### src/rtl/uart_tx_buffer_wb.sv
// uart_tx_buffer_wb: byte FIFO between the CPU bus and the Wishbone UART.
// The slave port accepts TXD pushes and STAT reads/clears with a one-cycle
// ack. A small Wishbone master drains the FIFO into the UART. It polls the
// UART status word for tx_busy (bit 9) and writes the UART data register
// whenever the transmitter is idle.
module uart_tx_buffer_wb #(
  parameter int DEPTH = 16
) (
  input  logic        wb_clk_i,
  input  logic        wb_rst_ni,
  // CPU-facing slave port
  input  logic [2:2]  s_wb_adr_i,
  input  logic [31:0] s_wb_dat_i,
  output logic [31:0] s_wb_dat_o,
  input  logic        s_wb_we_i,
  input  logic [3:0]  s_wb_sel_i,
  input  logic        s_wb_stb_i,
  output logic        s_wb_ack_o,
  // UART-facing master port
  output logic [2:2]  m_wb_adr_o,
  output logic [31:0] m_wb_dat_o,
  input  logic [31:0] m_wb_dat_i,
  output logic        m_wb_we_o,
  output logic [3:0]  m_wb_sel_o,
  output logic        m_wb_stb_o,
  input  logic        m_wb_ack_i
);

  localparam int AW = $clog2(DEPTH);
  localparam logic [AW:0] DEPTH_C = (AW + 1)'(DEPTH);

  // UART status register bit that reports an ongoing transmission.
  localparam int TX_BUSY_BIT = 9;

  typedef enum logic [1:0] {
    IDLE,
    POLL,
    WRITE,
    GAP
  } state_e;

  // ---------------------------------------------------------------------------
  // State
  // ---------------------------------------------------------------------------
  logic [7:0]    mem_q [DEPTH];
  logic [AW-1:0] wr_ptr_q, wr_ptr_d;
  logic [AW-1:0] rd_ptr_q, rd_ptr_d;
  logic [AW:0]   count_q, count_d;
  logic          ovf_q, ovf_d;
  logic          s_ack_q, s_ack_d;

  state_e        state_q, state_d;
  logic          m_stb_q, m_stb_d;
  logic          m_we_q, m_we_d;
  logic [3:0]    m_sel_q, m_sel_d;
  logic [31:0]   m_dat_q, m_dat_d;
  logic [2:2]    m_adr_q, m_adr_d;

  // ---------------------------------------------------------------------------
  // Combinational helpers
  // ---------------------------------------------------------------------------
  logic       empty;
  logic       full;
  logic       s_access;
  logic       push_req;
  logic       push;
  logic       pop;
  logic       ovf_clr;
  logic [7:0] count8;

  // Bits of the input words that this block intentionally ignores.
  logic unused_inputs;
  assign unused_inputs = ^{s_wb_dat_i[31:8], s_wb_sel_i[3:1],
                           m_wb_dat_i[31:TX_BUSY_BIT+1], m_wb_dat_i[TX_BUSY_BIT-1:0]};

  assign empty = (count_q == '0);
  assign full  = (count_q == DEPTH_C);

  // Slave decode: an access takes effect on the edge where the ack rises.
  always_comb begin
    // NOTE: every always_comb output gets a default first; a path that leaves
    // a signal unassigned would infer a latch.
    s_access = 1'b0;
    push_req = 1'b0;
    ovf_clr  = 1'b0;
    s_access = s_wb_stb_i & ~s_ack_q;
    push_req = s_access & s_wb_we_i & (s_wb_adr_i == 1'b0) & s_wb_sel_i[0];
    ovf_clr  = s_access & s_wb_we_i & (s_wb_adr_i == 1'b1) & s_wb_sel_i[0]
               & s_wb_dat_i[2];
  end

  // A push is rejected by the pre-edge full flag, even when a pop happens on
  // the same edge. A new overflow wins over a simultaneous clear.
  always_comb begin
    push    = push_req & ~full;
    s_ack_d = s_wb_stb_i & ~s_ack_q;
    ovf_d   = (push_req & full) | (ovf_q & ~ovf_clr);
  end

  // FIFO pointer and occupancy update.
  always_comb begin
    wr_ptr_d = wr_ptr_q;
    rd_ptr_d = rd_ptr_q;
    count_d  = count_q;
    if (push) wr_ptr_d = wr_ptr_q + AW'(1);
    if (pop)  rd_ptr_d = rd_ptr_q + AW'(1);
    unique case ({push, pop})
      2'b10:   count_d = count_q + (AW + 1)'(1);
      2'b01:   count_d = count_q - (AW + 1)'(1);
      default: count_d = count_q;
    endcase
  end

  // Slave read mux: TXD reads as zero, STAT packs the FIFO status.
  always_comb begin
    count8         = '0;
    count8[AW:0]   = count_q;
    s_wb_dat_o     = '0;
    if (s_wb_adr_i == 1'b1) begin
      s_wb_dat_o = {16'd0, count8, 5'd0, ovf_q, full, empty};
    end
  end

  // Master FSM next state: poll tx_busy, write the head byte when the
  // UART is idle, and always insert a one-cycle gap after a write or busy poll.
  always_comb begin
    state_d = state_q;
    m_stb_d = m_stb_q;
    m_we_d  = m_we_q;
    m_sel_d = m_sel_q;
    m_dat_d = m_dat_q;
    m_adr_d = m_adr_q;
    pop     = 1'b0;
    unique case (state_q)
      IDLE: begin
        if (!empty) begin
          state_d = POLL;
          m_stb_d = 1'b1;
          m_we_d  = 1'b0;
          m_adr_d = 1'b0;
          m_sel_d = 4'b0010;
        end
      end
      POLL: begin
        if (m_wb_ack_i) begin
          if (m_wb_dat_i[TX_BUSY_BIT]) begin
            state_d = GAP;
            m_stb_d = 1'b0;
            m_we_d  = 1'b0;
            m_sel_d = 4'b0000;
          end else begin
            // Head byte is frozen here so later pushes cannot disturb it.
            state_d = WRITE;
            m_stb_d = 1'b1;
            m_we_d  = 1'b1;
            m_adr_d = 1'b0;
            m_sel_d = 4'b0001;
            m_dat_d = {24'd0, mem_q[rd_ptr_q]};
          end
        end
      end
      WRITE: begin
        if (m_wb_ack_i) begin
          pop     = 1'b1;
          state_d = GAP;
          m_stb_d = 1'b0;
          m_we_d  = 1'b0;
          m_sel_d = 4'b0000;
        end
      end
      GAP: begin
        if (!empty) begin
          state_d = POLL;
          m_stb_d = 1'b1;
          m_we_d  = 1'b0;
          m_adr_d = 1'b0;
          m_sel_d = 4'b0010;
        end else begin
          state_d = IDLE;
        end
      end
      default: begin
        state_d = IDLE;
        m_stb_d = 1'b0;
        m_we_d  = 1'b0;
        m_sel_d = 4'b0000;
      end
    endcase
  end

  // ---------------------------------------------------------------------------
  // Registers
  // ---------------------------------------------------------------------------

  // FIFO storage write port.
  // NOTE: the data array has no reset; only pointers and count need one, and
  // leaving the array unreset lets it map onto plain RAM.
  always_ff @(posedge wb_clk_i) begin
    if (push) mem_q[wr_ptr_q] <= s_wb_dat_i[7:0];
  end

  // FIFO control and slave-side status registers.
  always_ff @(posedge wb_clk_i or negedge wb_rst_ni) begin
    // NOTE: sequential state uses non-blocking assignments only, so every
    // flop samples pre-edge values regardless of block ordering.
    if (!wb_rst_ni) begin
      wr_ptr_q <= '0;
      rd_ptr_q <= '0;
      count_q  <= '0;
      ovf_q    <= 1'b0;
      s_ack_q  <= 1'b0;
    end else begin
      wr_ptr_q <= wr_ptr_d;
      rd_ptr_q <= rd_ptr_d;
      count_q  <= count_d;
      ovf_q    <= ovf_d;
      s_ack_q  <= s_ack_d;
    end
  end

  // Master FSM state and its registered bus outputs.
  always_ff @(posedge wb_clk_i or negedge wb_rst_ni) begin
    if (!wb_rst_ni) begin
      state_q <= IDLE;
      m_stb_q <= 1'b0;
      m_we_q  <= 1'b0;
      m_sel_q <= 4'b0000;
      m_dat_q <= '0;
      m_adr_q <= 1'b0;
    end else begin
      state_q <= state_d;
      m_stb_q <= m_stb_d;
      m_we_q  <= m_we_d;
      m_sel_q <= m_sel_d;
      m_dat_q <= m_dat_d;
      m_adr_q <= m_adr_d;
    end
  end

  assign s_wb_ack_o = s_ack_q;
  assign m_wb_stb_o = m_stb_q;
  assign m_wb_we_o  = m_we_q;
  assign m_wb_sel_o = m_sel_q;
  assign m_wb_dat_o = m_dat_q;
  assign m_wb_adr_o = m_adr_q;

endmodule

### config.mk
export PLATFORM = asap7
export DESIGN_NAME = uart_tx_buffer_wb
export DESIGN_NICKNAME = d
export VERILOG_FILES = /design/src/rtl/uart_tx_buffer_wb.sv
export SDC_FILE = /design/constraint.sdc
export NUM_CORES = 1
export LEC_CHECK = 0
export BUFFER_PORTS_ARGS = -buffer_cell BUFx2_ASAP7_75t_R
export CORE_ASPECT_RATIO = 0.9
export CORE_MARGIN = 1
export CORE_UTILIZATION = 62
export CORNER = BC
export CTS_CLUSTER_SIZE = 25
export DETAILED_ROUTE_END_ITERATION = 8
export GPL_TIMING_DRIVEN = 0
export HOLD_SLACK_MARGIN = 6.0
export PLACE_DENSITY = 0.88
export SYNTH_ARGS = -nofsm -noshare
export SYNTH_HDL_FRONTEND = slang
export SYNTH_SLANG_ARGS = --single-unit
### constraint.sdc
# times in ps, capacitances in fF
create_clock -name wb_clk_i -period 435 [get_ports wb_clk_i]
set_input_delay 87 -clock wb_clk_i [delete_from_list [all_inputs] [get_ports wb_clk_i]]
set_output_delay 87 -clock wb_clk_i [all_outputs]
set_load 10 [all_outputs]
==> results.json, run 1 <==
{
  "run_status": "finished clean",
  "synth.avg_cell_area_sq_um": 0.134,
  "coreArea_sq_um": 182,
  "worstSetupPathType": "flip-flop to primary output",
  "yosysUniqueCellTypes": 34,
  "cell_at_the_root_of_the_clock_tree": "BUFx4_ASAP7_75t_R",
  "drt_pass1_iterations": 4,
  "fp.dieW_um": 16.3,
  "worst-r2r-cell-count": 10,
  "dr_total_vias": 7811,
  "synthCells": 858,
  "overflow": 0,
  "reg2reg_from": "count_q[2]",
  "final_period_minus_worst_setup_slack_ps": 326,
  "clk_transition_reported_paths_ps": 12,
  "skew_ps": 10.6,
  "cap_viol_max_count": 0,
  "worst_hold_slack_ps": 37.9,
  "gp_routability_congestion": 0.611,
  "place_inst": 1064,
  "ctsHoldBuffers": 0,
  "ctsResizeCount": 0,
  "post_route_cells_drive_above_1_share_pct": 42.0,
  "use_m3_pct": 22.7,
  "grt_setup_unrepaired": "false",
  "place_hpwl_um": 1630,
  "synth_warnings": 1,
  "yosys-top-cells-area": "DFFHQNx1_ASAP7_75t_R, OA21x2_ASAP7_75t_R, NAND2x1_ASAP7_75t_R, DFFASRHQNx1_ASAP7_75t_R, AND2x2_ASAP7_75t_R",
  "share_of_yosys_cell_area_claimed_by_the_top_area_cell_type_pct": 32.5,
  "timing.hold.worst.class": "input pin to asynchronous set/reset pin",
  "worstSetupEndpointType": "primary output",
  "cp_common_cell": "BUFx2_ASAP7_75t_R",
  "synth_sequential_area_ratio_pct": 41.8,
  "timing.critical_path.fanout_max": 10,
  "tritoncts": "done",
  "critical_path.slowest_cell": "DFFASRHQNx1_ASAP7_75t_R",
  "post-route-period-util_pct": 75.0,
  "largest_net_degree_at_the_start_of_global_routing": 29,
  "drc": 0,
  "final_total_negative_setup_slack_ps": 0,
  "routedWlPerCell_um": 2.10,
  "layout.core_utilization_pct": 71.4,
  "cp-start-kind": "flip-flop",
  "port_buffers": 35,
  "die_extent_in_y_um": 14.9,
  "cp.required_ps": 348,
  "core.rowCount": 47,
  "busiest_layer": "M2",
  "gr-usage-m2_pct": 27.5,
  "post-cts-setup-buffer-count": 0,
  "timing.critical_path.slowest_cell_delay_ps": 55,
  "syn-cell-area_sq_um": 115,
  "drv_slew": 0,
  "grt_pass1_vias": 7057,
  "r2r_setup_slack_ps": 128,
  "insertion_delay_ps": 68,
  "avgViaCountPerCell": 7.13,
  "numCtsBuffers": 17,
  "num_antenna_cells": 0,
  "first_pass_grt_wire_length_um": 3580,
  "crit_path_cell_trace": "AND5x1 -> BUFx2 -> AND2x2 -> BUFx2",
  "dominantRegCellSynth": "DFFHQNx1_ASAP7_75t_R",
  "synth_seq_cells": 156,
  "postRouteAntennaNets": 0,
  "slew_worst_pin_ps": 96.6,
  "final_cells": 1096,
  "slew_margin_rel_pct": 69.8,
  "synth_commonest_cells": "NAND2x1_ASAP7_75t_R, OA21x2_ASAP7_75t_R, DFFHQNx1_ASAP7_75t_R",
  "design.die.area_sq_um": 244,
  "timing.rr.end": "count_q[3]",
  "yosysMostFrequentCell": "NAND2x1_ASAP7_75t_R",
  "clock_sink_total": 156,
  "initial_utilization_pct": 63.2,
  "finish.net_count": 1065,
  "synth_async_sr_flop_share_pct": 17.9,
  "grt_usage_pct": 11.6,
  "cellLeakagePower_nw": 95.4,
  "max_freq_mhz": 3070,
  "timing.final.hold_violations": 0,
  "io_pins": 146,
  "layout-area-overhead-vs-synth_pct": 12.9,
  "ir_worst_vdd_v": 0.00623,
  "max-clock-path-buffers": 2,
  "yosys.area.top_type": "DFFHQNx1_ASAP7_75t_R",
  "critical_path.top_delay_family": "simple AND/OR/NAND/NOR gates",
  "worstPathArrival_ps": 239,
  "drt_iter0_drc": 174,
  "critical_path.n_buffers_inverters": 2,
  "h_tree_depth_reported_by_cts": 4,
  "grt_util_m4_pct": 3.52,
  "totalWireLength_um": 2300,
  "setup_viol": 0,
  "power-per-cell-area_nw_per_um2": 18300
}
## sequential cells by signal (all words and copies together), names as in the netlist
name,flops
m_wb_sel_o,2
state_q,2
rd_ptr_q,4
mem_q,128
m_wb_stb_o,1
ovf_q,1
wr_ptr_q,4
s_wb_ack_o,1
m_wb_dat_o,8
count_q,5
## where the power goes
group	total [W]	switching, W	internal, W
combinational	0.000900	0.000524	0.000376
sequential	0.000878	0.000102	0.000776
clock	0.000591	0.000217	0.000374
total	0.00237	0.000843	0.00153
## cell families (layout without fill, tap and decap cells)
logic type / Yosys count / count (layout) / share of synthesized area, %
AOI/OAI and AO/OA: 240 / 240 / 21.9
xor gates and xnor gates: 13 / 13 / 1.82
other: 2 / 79 / 0.0762
adders and majority gates: 2 / 2 / 0.356
and+or+nand+nor: 289 / 289 / 22.6
buffers and inverters: 156 / 223 / 11.5
DFF: 156 / 156 / 41.8
## layout by cell type (no fill, tap or decap), types with 8 or more instances in the layout
master,n
TIEHIx1_ASAP7_75t_R,28
OR3x1_ASAP7_75t_R,10
OR4x1_ASAP7_75t_R,8
OA21x2_ASAP7_75t_R,129
XNOR2x2_ASAP7_75t_R,11
BUFx12f_ASAP7_75t_R,8
TIELOx1_ASAP7_75t_R,51
INVx1_ASAP7_75t_R,30
AND4x1_ASAP7_75t_R,9
AOI22x1_ASAP7_75t_R,33
BUFx3_ASAP7_75t_R,11
DFFHQNx1_ASAP7_75t_R,128
BUFx2_ASAP7_75t_R,128
AND3x1_ASAP7_75t_R,14
DFFASRHQNx1_ASAP7_75t_R,28
AND2x2_ASAP7_75t_R,79
AO21x1_ASAP7_75t_R,70
OR5x1_ASAP7_75t_R,11
BUFx6f_ASAP7_75t_R,13
BUFx10_ASAP7_75t_R,16
NOR2x1_ASAP7_75t_R,11
NAND2x1_ASAP7_75t_R,140
## through the flow
stage          instance area, sq um  total power (W)  setup WS (ps)
2_1_floorplan                   118          0.00166            125
3_3_place_gp                    123          0.00178            106
3_5_place_dp                    123          0.00178            102
4_1_cts                         130          0.00236            109
5_1_grt                         130          0.00242            100
6_report                        130          0.00237            109
## area by class of cell
class	count	area (sq um)
Timing Repair Buffer	35	2.55
Sequential cell	156	47.9
Buffer	125	11.8
Inverter	31	1.37
Tie cell	79	3.46
Tap cell	94	2.74
Clock inverter	6	0.467
Fill cell	923	52.0
Multi-Input combinational cell	544	53.6
Clock buffer	26	5.64
## worst register-to-register path: stages, from the launching register on
cell,delay (ps)
DFFASRHQNx1_ASAP7_75t_R,55
AND5x1_ASAP7_75t_R,46
BUFx2_ASAP7_75t_R,32
OAI21x1_ASAP7_75t_R,18
INVx1_ASAP7_75t_R,22
FAx1_ASAP7_75t_R,22
INVx1_ASAP7_75t_R,17
FAx1_ASAP7_75t_R,21
OR4x1_ASAP7_75t_R,28
OA21x2_ASAP7_75t_R,14
XNOR2x2_ASAP7_75t_R,20
## how the worst max path moves through the flow
| stage | cells after the start | to | startpoint | slack, ps |
|---|---|---|---|---|
| 6_report | 4 | s_wb_dat_o[1] | count_q[2] | 109 |
| 5_1_grt | 5 | s_wb_dat_o[1] | count_q[4] | 100 |
| 4_1_cts | 4 | s_wb_dat_o[1] | count_q[2] | 109 |
| 3_5_place_dp | 12 | count_q[3] | s_wb_stb_i | 102 |
| 3_3_place_gp | 12 | count_q[3] | s_wb_stb_i | 106 |
| 2_1_floorplan | 12 | count_q[3] | s_wb_adr_i | 125 |
## per-layer routing
metal	part of all wire, %	routed length [um]
M2	35	813
M6	0	0
M3	48	1110
M7	0	0
M5	3.1	72
M4	13	306
No activity file was read; power rests on OpenSTA's default activity.
==> inputs of run 2 (changes only) <==
--- a/config.mk
+++ b/config.mk
@@ -8,13 +8,13 @@
 export BUFFER_PORTS_ARGS = -buffer_cell BUFx2_ASAP7_75t_R
 export CORE_ASPECT_RATIO = 0.9
 export CORE_MARGIN = 1
-export CORE_UTILIZATION = 62
+export CORE_UTILIZATION = 57
 export CORNER = BC
 export CTS_CLUSTER_SIZE = 25
 export DETAILED_ROUTE_END_ITERATION = 8
 export GPL_TIMING_DRIVEN = 0
 export HOLD_SLACK_MARGIN = 6.0
-export PLACE_DENSITY = 0.88
+export PLACE_DENSITY = 0.82
 export SYNTH_ARGS = -nofsm -noshare
 export SYNTH_HDL_FRONTEND = slang
 export SYNTH_SLANG_ARGS = --single-unit
==> constraint.sdc (replaced) <==
# times in ps, capacitances in fF
create_clock -name wb_clk_i -period 320 [get_ports wb_clk_i]
set_input_delay 64 -clock wb_clk_i [delete_from_list [all_inputs] [get_ports wb_clk_i]]
set_output_delay 64 -clock wb_clk_i [all_outputs]
set_load 10 [all_outputs]
==> results.json, run 2 (synthesis results as in run 1) <==
{
  "run_status": "finished clean",
  "final_total_negative_setup_slack_ps": 0,
  "r2r_setup_slack_ps": 16,
  "timing.hold.worst.class": "input pin to asynchronous set/reset pin",
  "setup.worst_path.start": "count_q[2]",
  "drc": 0,
  "avgViaCountPerCell": 7.01,
  "largest_net_degree_at_the_start_of_global_routing": 29,
  "tritoncts": "done",
  "drt_iter0_drc": 184,
  "layout-area-overhead-vs-synth_pct": 12.4,
  "die_extent_in_y_um": 15.5,
  "io_pins": 146,
  "critical_path.slowest_cell": "DFFASRHQNx1_ASAP7_75t_R",
  "cp.required_ps": 256,
  "postRouteAntennaNets": 0,
  "cell_at_the_root_of_the_clock_tree": "BUFx4_ASAP7_75t_R",
  "design.die.area_sq_um": 262,
  "grt_usage_pct": 10.7,
  "worstSetupEndpointType": "primary output",
  "drv_slew": 0,
  "finish.net_count": 1065,
  "max-clock-path-buffers": 2,
  "crit_path_end": "s_wb_dat_o[1]",
  "dr_total_vias": 7712,
  "regMostFlops": "mem_q",
  "final_common_cell": "NAND2x1_ASAP7_75t_R",
  "worst-r2r-cell-count": 10,
  "ctsHoldBuffers": 0,
  "first_pass_grt_wire_length_um": 3560,
  "drt_pass1_iterations": 5,
  "timing.final.hold_violations": 0,
  "largest_register_ffs": 128,
  "ctsResizeCount": 0,
  "core.rowCount": 49,
  "cap_viol_max_count": 0,
  "max_freq_mhz": 3270,
  "worstPathArrival_ps": 242,
  "insertion_delay_ps": 64,
  "timing.rr.end": "count_q[3]",
  "totalWireLength_um": 2300,
  "power-per-cell-area_nw_per_um2": 24400,
  "grt_pass1_vias": 7025,
  "p_total_w": 0.00314,
  "setup_viol": 0,
  "h_tree_depth_reported_by_cts": 4,
  "cellLeakagePower_nw": 94.6,
  "routedWlPerCell_um": 2.09,
  "clk_transition_reported_paths_ps": 13,
  "post-route-period-util_pct": 95.5,
  "reg2reg_from": "count_q[2]",
  "slew_worst_pin_ps": 94.6,
  "num_antenna_cells": 0,
  "skew_ps": 4.84,
  "coreArea_sq_um": 197,
  "ir_worst_vdd_v": 0.00839,
  "port_buffers": 35,
  "place_hpwl_um": 1650,
  "gp_routability_congestion": 0.593,
  "grt_setup_unrepaired": "false",
  "layout.core_utilization_pct": 65.4,
  "mostFrequentLayoutCells": "NAND2x1_ASAP7_75t_R, OA21x2_ASAP7_75t_R, DFFHQNx1_ASAP7_75t_R, BUFx2_ASAP7_75t_R, AND2x2_ASAP7_75t_R",
  "fp.dieW_um": 17.0,
  "clock_sink_total": 156,
  "slew_margin_rel_pct": 70.4,
  "cp-start-kind": "flip-flop",
  "cp_common_cell": "BUFx2_ASAP7_75t_R",
  "initial_utilization_pct": 58.2,
  "crit_path_cell_trace": "AND5x1 -> BUFx2 -> AND2x2 -> BUFx2",
  "final_period_minus_worst_setup_slack_ps": 306,
  "post_route_cells_drive_above_1_share_pct": 42.0,
  "timing.critical_path.fanout_max": 10,
  "overflow": 0,
  "post-cts-setup-buffer-count": 0,
  "worstSetupPathType": "flip-flop to primary output",
  "numCtsBuffers": 17,
  "timing.critical_path.slowest_cell_delay_ps": 55
}
## run 2: cell types whose count changed in the layout (fill, tap and decap cells not counted), sizes merged
cell  previous run  this run
BUF            186       182
INV             37        41
## run 2: routing by layer
layer / global-route usage, % / routed length (um) / vias to the layer above
M6: 0 / 0 / 0
M1: - / - / 2984
M4: 3.25 / 249 / 87
M5: 2.11 / 59 / 0
M3: 20.9 / 1100 / 479
M7: 0 / 0 / -
M2: 26.0 / 893 / 4162
## run 2: metrics by stage
stage / cell area [sq um] / hold slack [ps] / setup slack (ps) / std cells
after floorplan: 118 / 42.0 / 33.3 / 935
final: 129 / 12.3 / 14.3 / 1100
after global placement: 124 / 43.6 / 13.2 / 1068
after CTS: 129 / 11.7 / 14.1 / 1100
after global routing: 129 / 10.0 / 5.83 / 1100
after detailed placement: 124 / 43.7 / 11.4 / 1068
## run 2: cell type report
type                            instances  area [sq um]
Buffer                                125          11.8
Clock buffer                           22          4.51
Clock inverter                         10         0.933
Fill cell                            1013          68.2
Inverter                               31          1.37
Multi-Input combinational cell        544          53.6
Sequential cell                       156          47.9
Tap cell                               98          2.86
Tie cell                               79          3.46
Timing Repair Buffer                   35          2.55
## run 2: how the worst min path moves through the flow
stage                      start           end  slack, ps  depth (start not counted)
floorplan                  ovf_q         ovf_q         42                          1
global placement    mem_q[14][6]  mem_q[14][6]         44                          2
detailed placement  mem_q[15][5]  mem_q[15][5]         44                          2
CTS                   s_wb_stb_i    s_wb_ack_o         12                          2
global route          s_wb_stb_i    s_wb_ack_o         10                          2
finish                 wb_rst_ni    count_q[3]         12                          1
## run 2: power breakdown
part           leakage (nW)  total [W]  switching [W]  internal, W
combinational          70.1    0.00122       0.000713     0.000512
sequential             19.6    0.00119       0.000137      0.00105
clock                  5.01   0.000727       0.000313     0.000414
## run 2: worst max-delay path, delay by kind of cell (launching register included)
| kind | cells | cell delay [ps] |
|---|---|---|
| and+or+nand+nor | 2 | 64 |
| buffers and inverters | 2 | 56 |
| DFF | 1 | 55 |
==> inputs of run 3 (changes only) <==
--- a/config.mk
+++ b/config.mk
@@ -14,7 +14,7 @@
 export DETAILED_ROUTE_END_ITERATION = 8
 export GPL_TIMING_DRIVEN = 0
 export HOLD_SLACK_MARGIN = 6.0
-export PLACE_DENSITY = 0.82
+export PLACE_DENSITY_LB_ADDON = 0.15
 export SYNTH_ARGS = -nofsm -noshare
 export SYNTH_HDL_FRONTEND = slang
 export SYNTH_SLANG_ARGS = --single-unit
==> results.json, run 3 (synthesis results as in run 1) <==
{
  "insertion_delay_ps": 64,
  "layout.core_utilization_pct": 65.6,
  "layout-area-overhead-vs-synth_pct": 12.6,
  "min_delay_path_depth": 2,
  "ctsResizeCount": 0,
  "pwr-share-seq_pct": 37.7,
  "cp.required_ps": 368,
  "worst-r2r-cell-count": 10,
  "fill_cell_count": 1084,
  "max-clock-path-buffers": 2,
  "h_tree_depth_reported_by_cts": 4,
  "io_pins": 146,
  "die_extent_in_y_um": 15.5,
  "share_clk_of_total_power_pct": 23.9,
  "timing.rr.end": "count_q[3]",
  "clk_transition_reported_paths_ps": 13,
  "place_hpwl_um": 1640,
  "ir_worst_vdd_v": 0.0107,
  "routedLengthm2_um": 913,
  "setup_viol": 0,
  "cp-start-kind": "flip-flop",
  "worst_hold_slack_ps": 13.4,
  "worstSetupEndpointType": "flip-flop",
  "largest_register_ffs": 128,
  "cell_at_the_root_of_the_clock_tree": "BUFx4_ASAP7_75t_R",
  "cellLeakagePower_nw": 94.9,
  "avgViaCountPerCell": 6.90,
  "timing.critical_path.fanout_max": 10,
  "skew_ps": 4.23,
  "final_total_negative_setup_slack_ps": 0,
  "core.rowCount": 49,
  "regMostFlops": "mem_q",
  "post_route_cells_drive_above_1_share_pct": 42.0,
  "drv_slew": 0,
  "final_period_minus_worst_setup_slack_ps": 308,
  "m4RoutedLength_um": 232,
  "tritoncts": "done",
  "coreArea_sq_um": 197,
  "initial_utilization_pct": 58.2,
  "r2r_setup_slack_ps": 12,
  "drt_pass1_iterations": 4,
  "slew_worst_pin_ps": 98.4,
  "p_total_w": 0.00316,
  "fp.dieW_um": 17.0,
  "max_freq_mhz": 3240,
  "power.share.switching_pct": 36.4,
  "netSwitchingPower_w": 0.00115,
  "finish.net_count": 1065,
  "worstPathArrival_ps": 356,
  "numCtsBuffers": 17,
  "largest_net_degree_at_the_start_of_global_routing": 29,
  "power.internal_w": 0.00201,
  "power-per-cell-area_nw_per_um2": 24500,
  "design.die.area_sq_um": 262,
  "grt_setup_unrepaired": "false",
  "dr_total_vias": 7587,
  "worstSetupPathType": "flip-flop to flip-flop",
  "grt_pass1_vias": 6971,
  "cap_viol_max_count": 0,
  "post-cts-setup-buffer-count": 0,
  "routedWlPerCell_um": 2.07,
  "run_status": "finished clean",
  "final_common_cell": "NAND2x1_ASAP7_75t_R",
  "wl_m3_um": 1070,
  "num_antenna_cells": 0,
  "pwr-share-comb_pct": 38.5,
  "overflow": 0,
  "mostFrequentLayoutCells": "NAND2x1_ASAP7_75t_R, OA21x2_ASAP7_75t_R, DFFHQNx1_ASAP7_75t_R, BUFx2_ASAP7_75t_R, AND2x2_ASAP7_75t_R",
  "reg2reg_from": "count_q[2]",
  "timing.hold.worst.class": "input pin to flip-flop",
  "timing.final.hold_violations": 0,
  "gp_routability_congestion": 0.593,
  "drt_iter0_drc": 146,
  "first_pass_grt_wire_length_um": 3560,
  "port_buffers": 35,
  "post-route-period-util_pct": 96.4,
  "hold_path_startpoint": "s_wb_stb_i",
  "totalWireLength_um": 2280,
  "drc": 0,
  "postRouteAntennaNets": 0,
  "hold-path-endpoint": "s_wb_ack_o",
  "slew_margin_rel_pct": 69.3,
  "grt_usage_pct": 10.8,
  "clock_sink_total": 156,
  "ctsHoldBuffers": 0
}
==> run 3: cell type report <==
| class | instances | area (sq um) | share of cell area (%) |
|---|---|---|---|
| Tie cell | 79 | 3.46 | 2.67 |
| Buffer | 125 | 11.8 | 9.15 |
| Multi-Input combinational cell | 544 | 53.6 | 41.4 |
| Clock buffer | 24 | 4.90 | 3.79 |
| Tap cell | 98 | 2.86 | 2.21 |
| Clock inverter | 8 | 0.816 | 0.631 |
| Inverter | 31 | 1.37 | 1.06 |
| Timing Repair Buffer | 35 | 2.55 | 1.97 |
| Sequential cell | 156 | 47.9 | 37.1 |
==> run 3: worst max path at each step <==
| stage | startpoint | end | slack, ps | depth (start not counted) |
|---|---|---|---|---|
| detailed placement | s_wb_stb_i | count_q[3] | 10 | 12 |
| global route | count_q[2] | count_q[3] | 1 | 10 |
| floorplan | s_wb_adr_i | count_q[3] | 33 | 12 |
| global placement | s_wb_stb_i | count_q[3] | 12 | 12 |
| CTS | count_q[2] | count_q[3] | 14 | 10 |
| finish | count_q[2] | count_q[3] | 12 | 10 |
==> run 3: routing by layer <==
metal	share of wire, %	vias to the layer above	track usage, %
M1	-	2984	-
M2	40	4108	26.6
M3	47	420	20.6
M4	10	72	3.31
M5	2.5	3	2.36
M6	0.088	0	0
M7	0	-	0
==> run 3: power by group through the flow <==
stage / Sequential [W] / Clock, W / Combinational, W
3_3_place_gp: 0.00121 / 0 / 0.00121
3_5_place_dp: 0.00121 / 0 / 0.00121
4_1_cts: 0.00119 / 0.000758 / 0.00121
5_1_grt: 0.00120 / 0.000779 / 0.00126
2_1_floorplan: 0.00120 / 0 / 0.00106
6_report: 0.00119 / 0.000755 / 0.00122
==> run 3: critical path, stage by stage (launching register included) <==
cell and delay, ps:
DFFASRHQNx1_ASAP7_75t_R 55, AND5x1_ASAP7_75t_R 45, BUFx2_ASAP7_75t_R 31, OAI21x1_ASAP7_75t_R 17, INVx1_ASAP7_75t_R 21, FAx1_ASAP7_75t_R 21
INVx1_ASAP7_75t_R 17, FAx1_ASAP7_75t_R 21, OR4x1_ASAP7_75t_R 28, OA21x2_ASAP7_75t_R 14, XNOR2x2_ASAP7_75t_R 20
==> run 3: metrics by stage <==
stage	setup WS, ps	instance area, sq um	cells
2_1_floorplan	33.3	118	935
5_1_grt	1.05	129	1100
4_1_cts	14.3	129	1100
3_5_place_dp	9.87	124	1068
6_report	11.5	129	1100
3_3_place_gp	12.1	124	1068
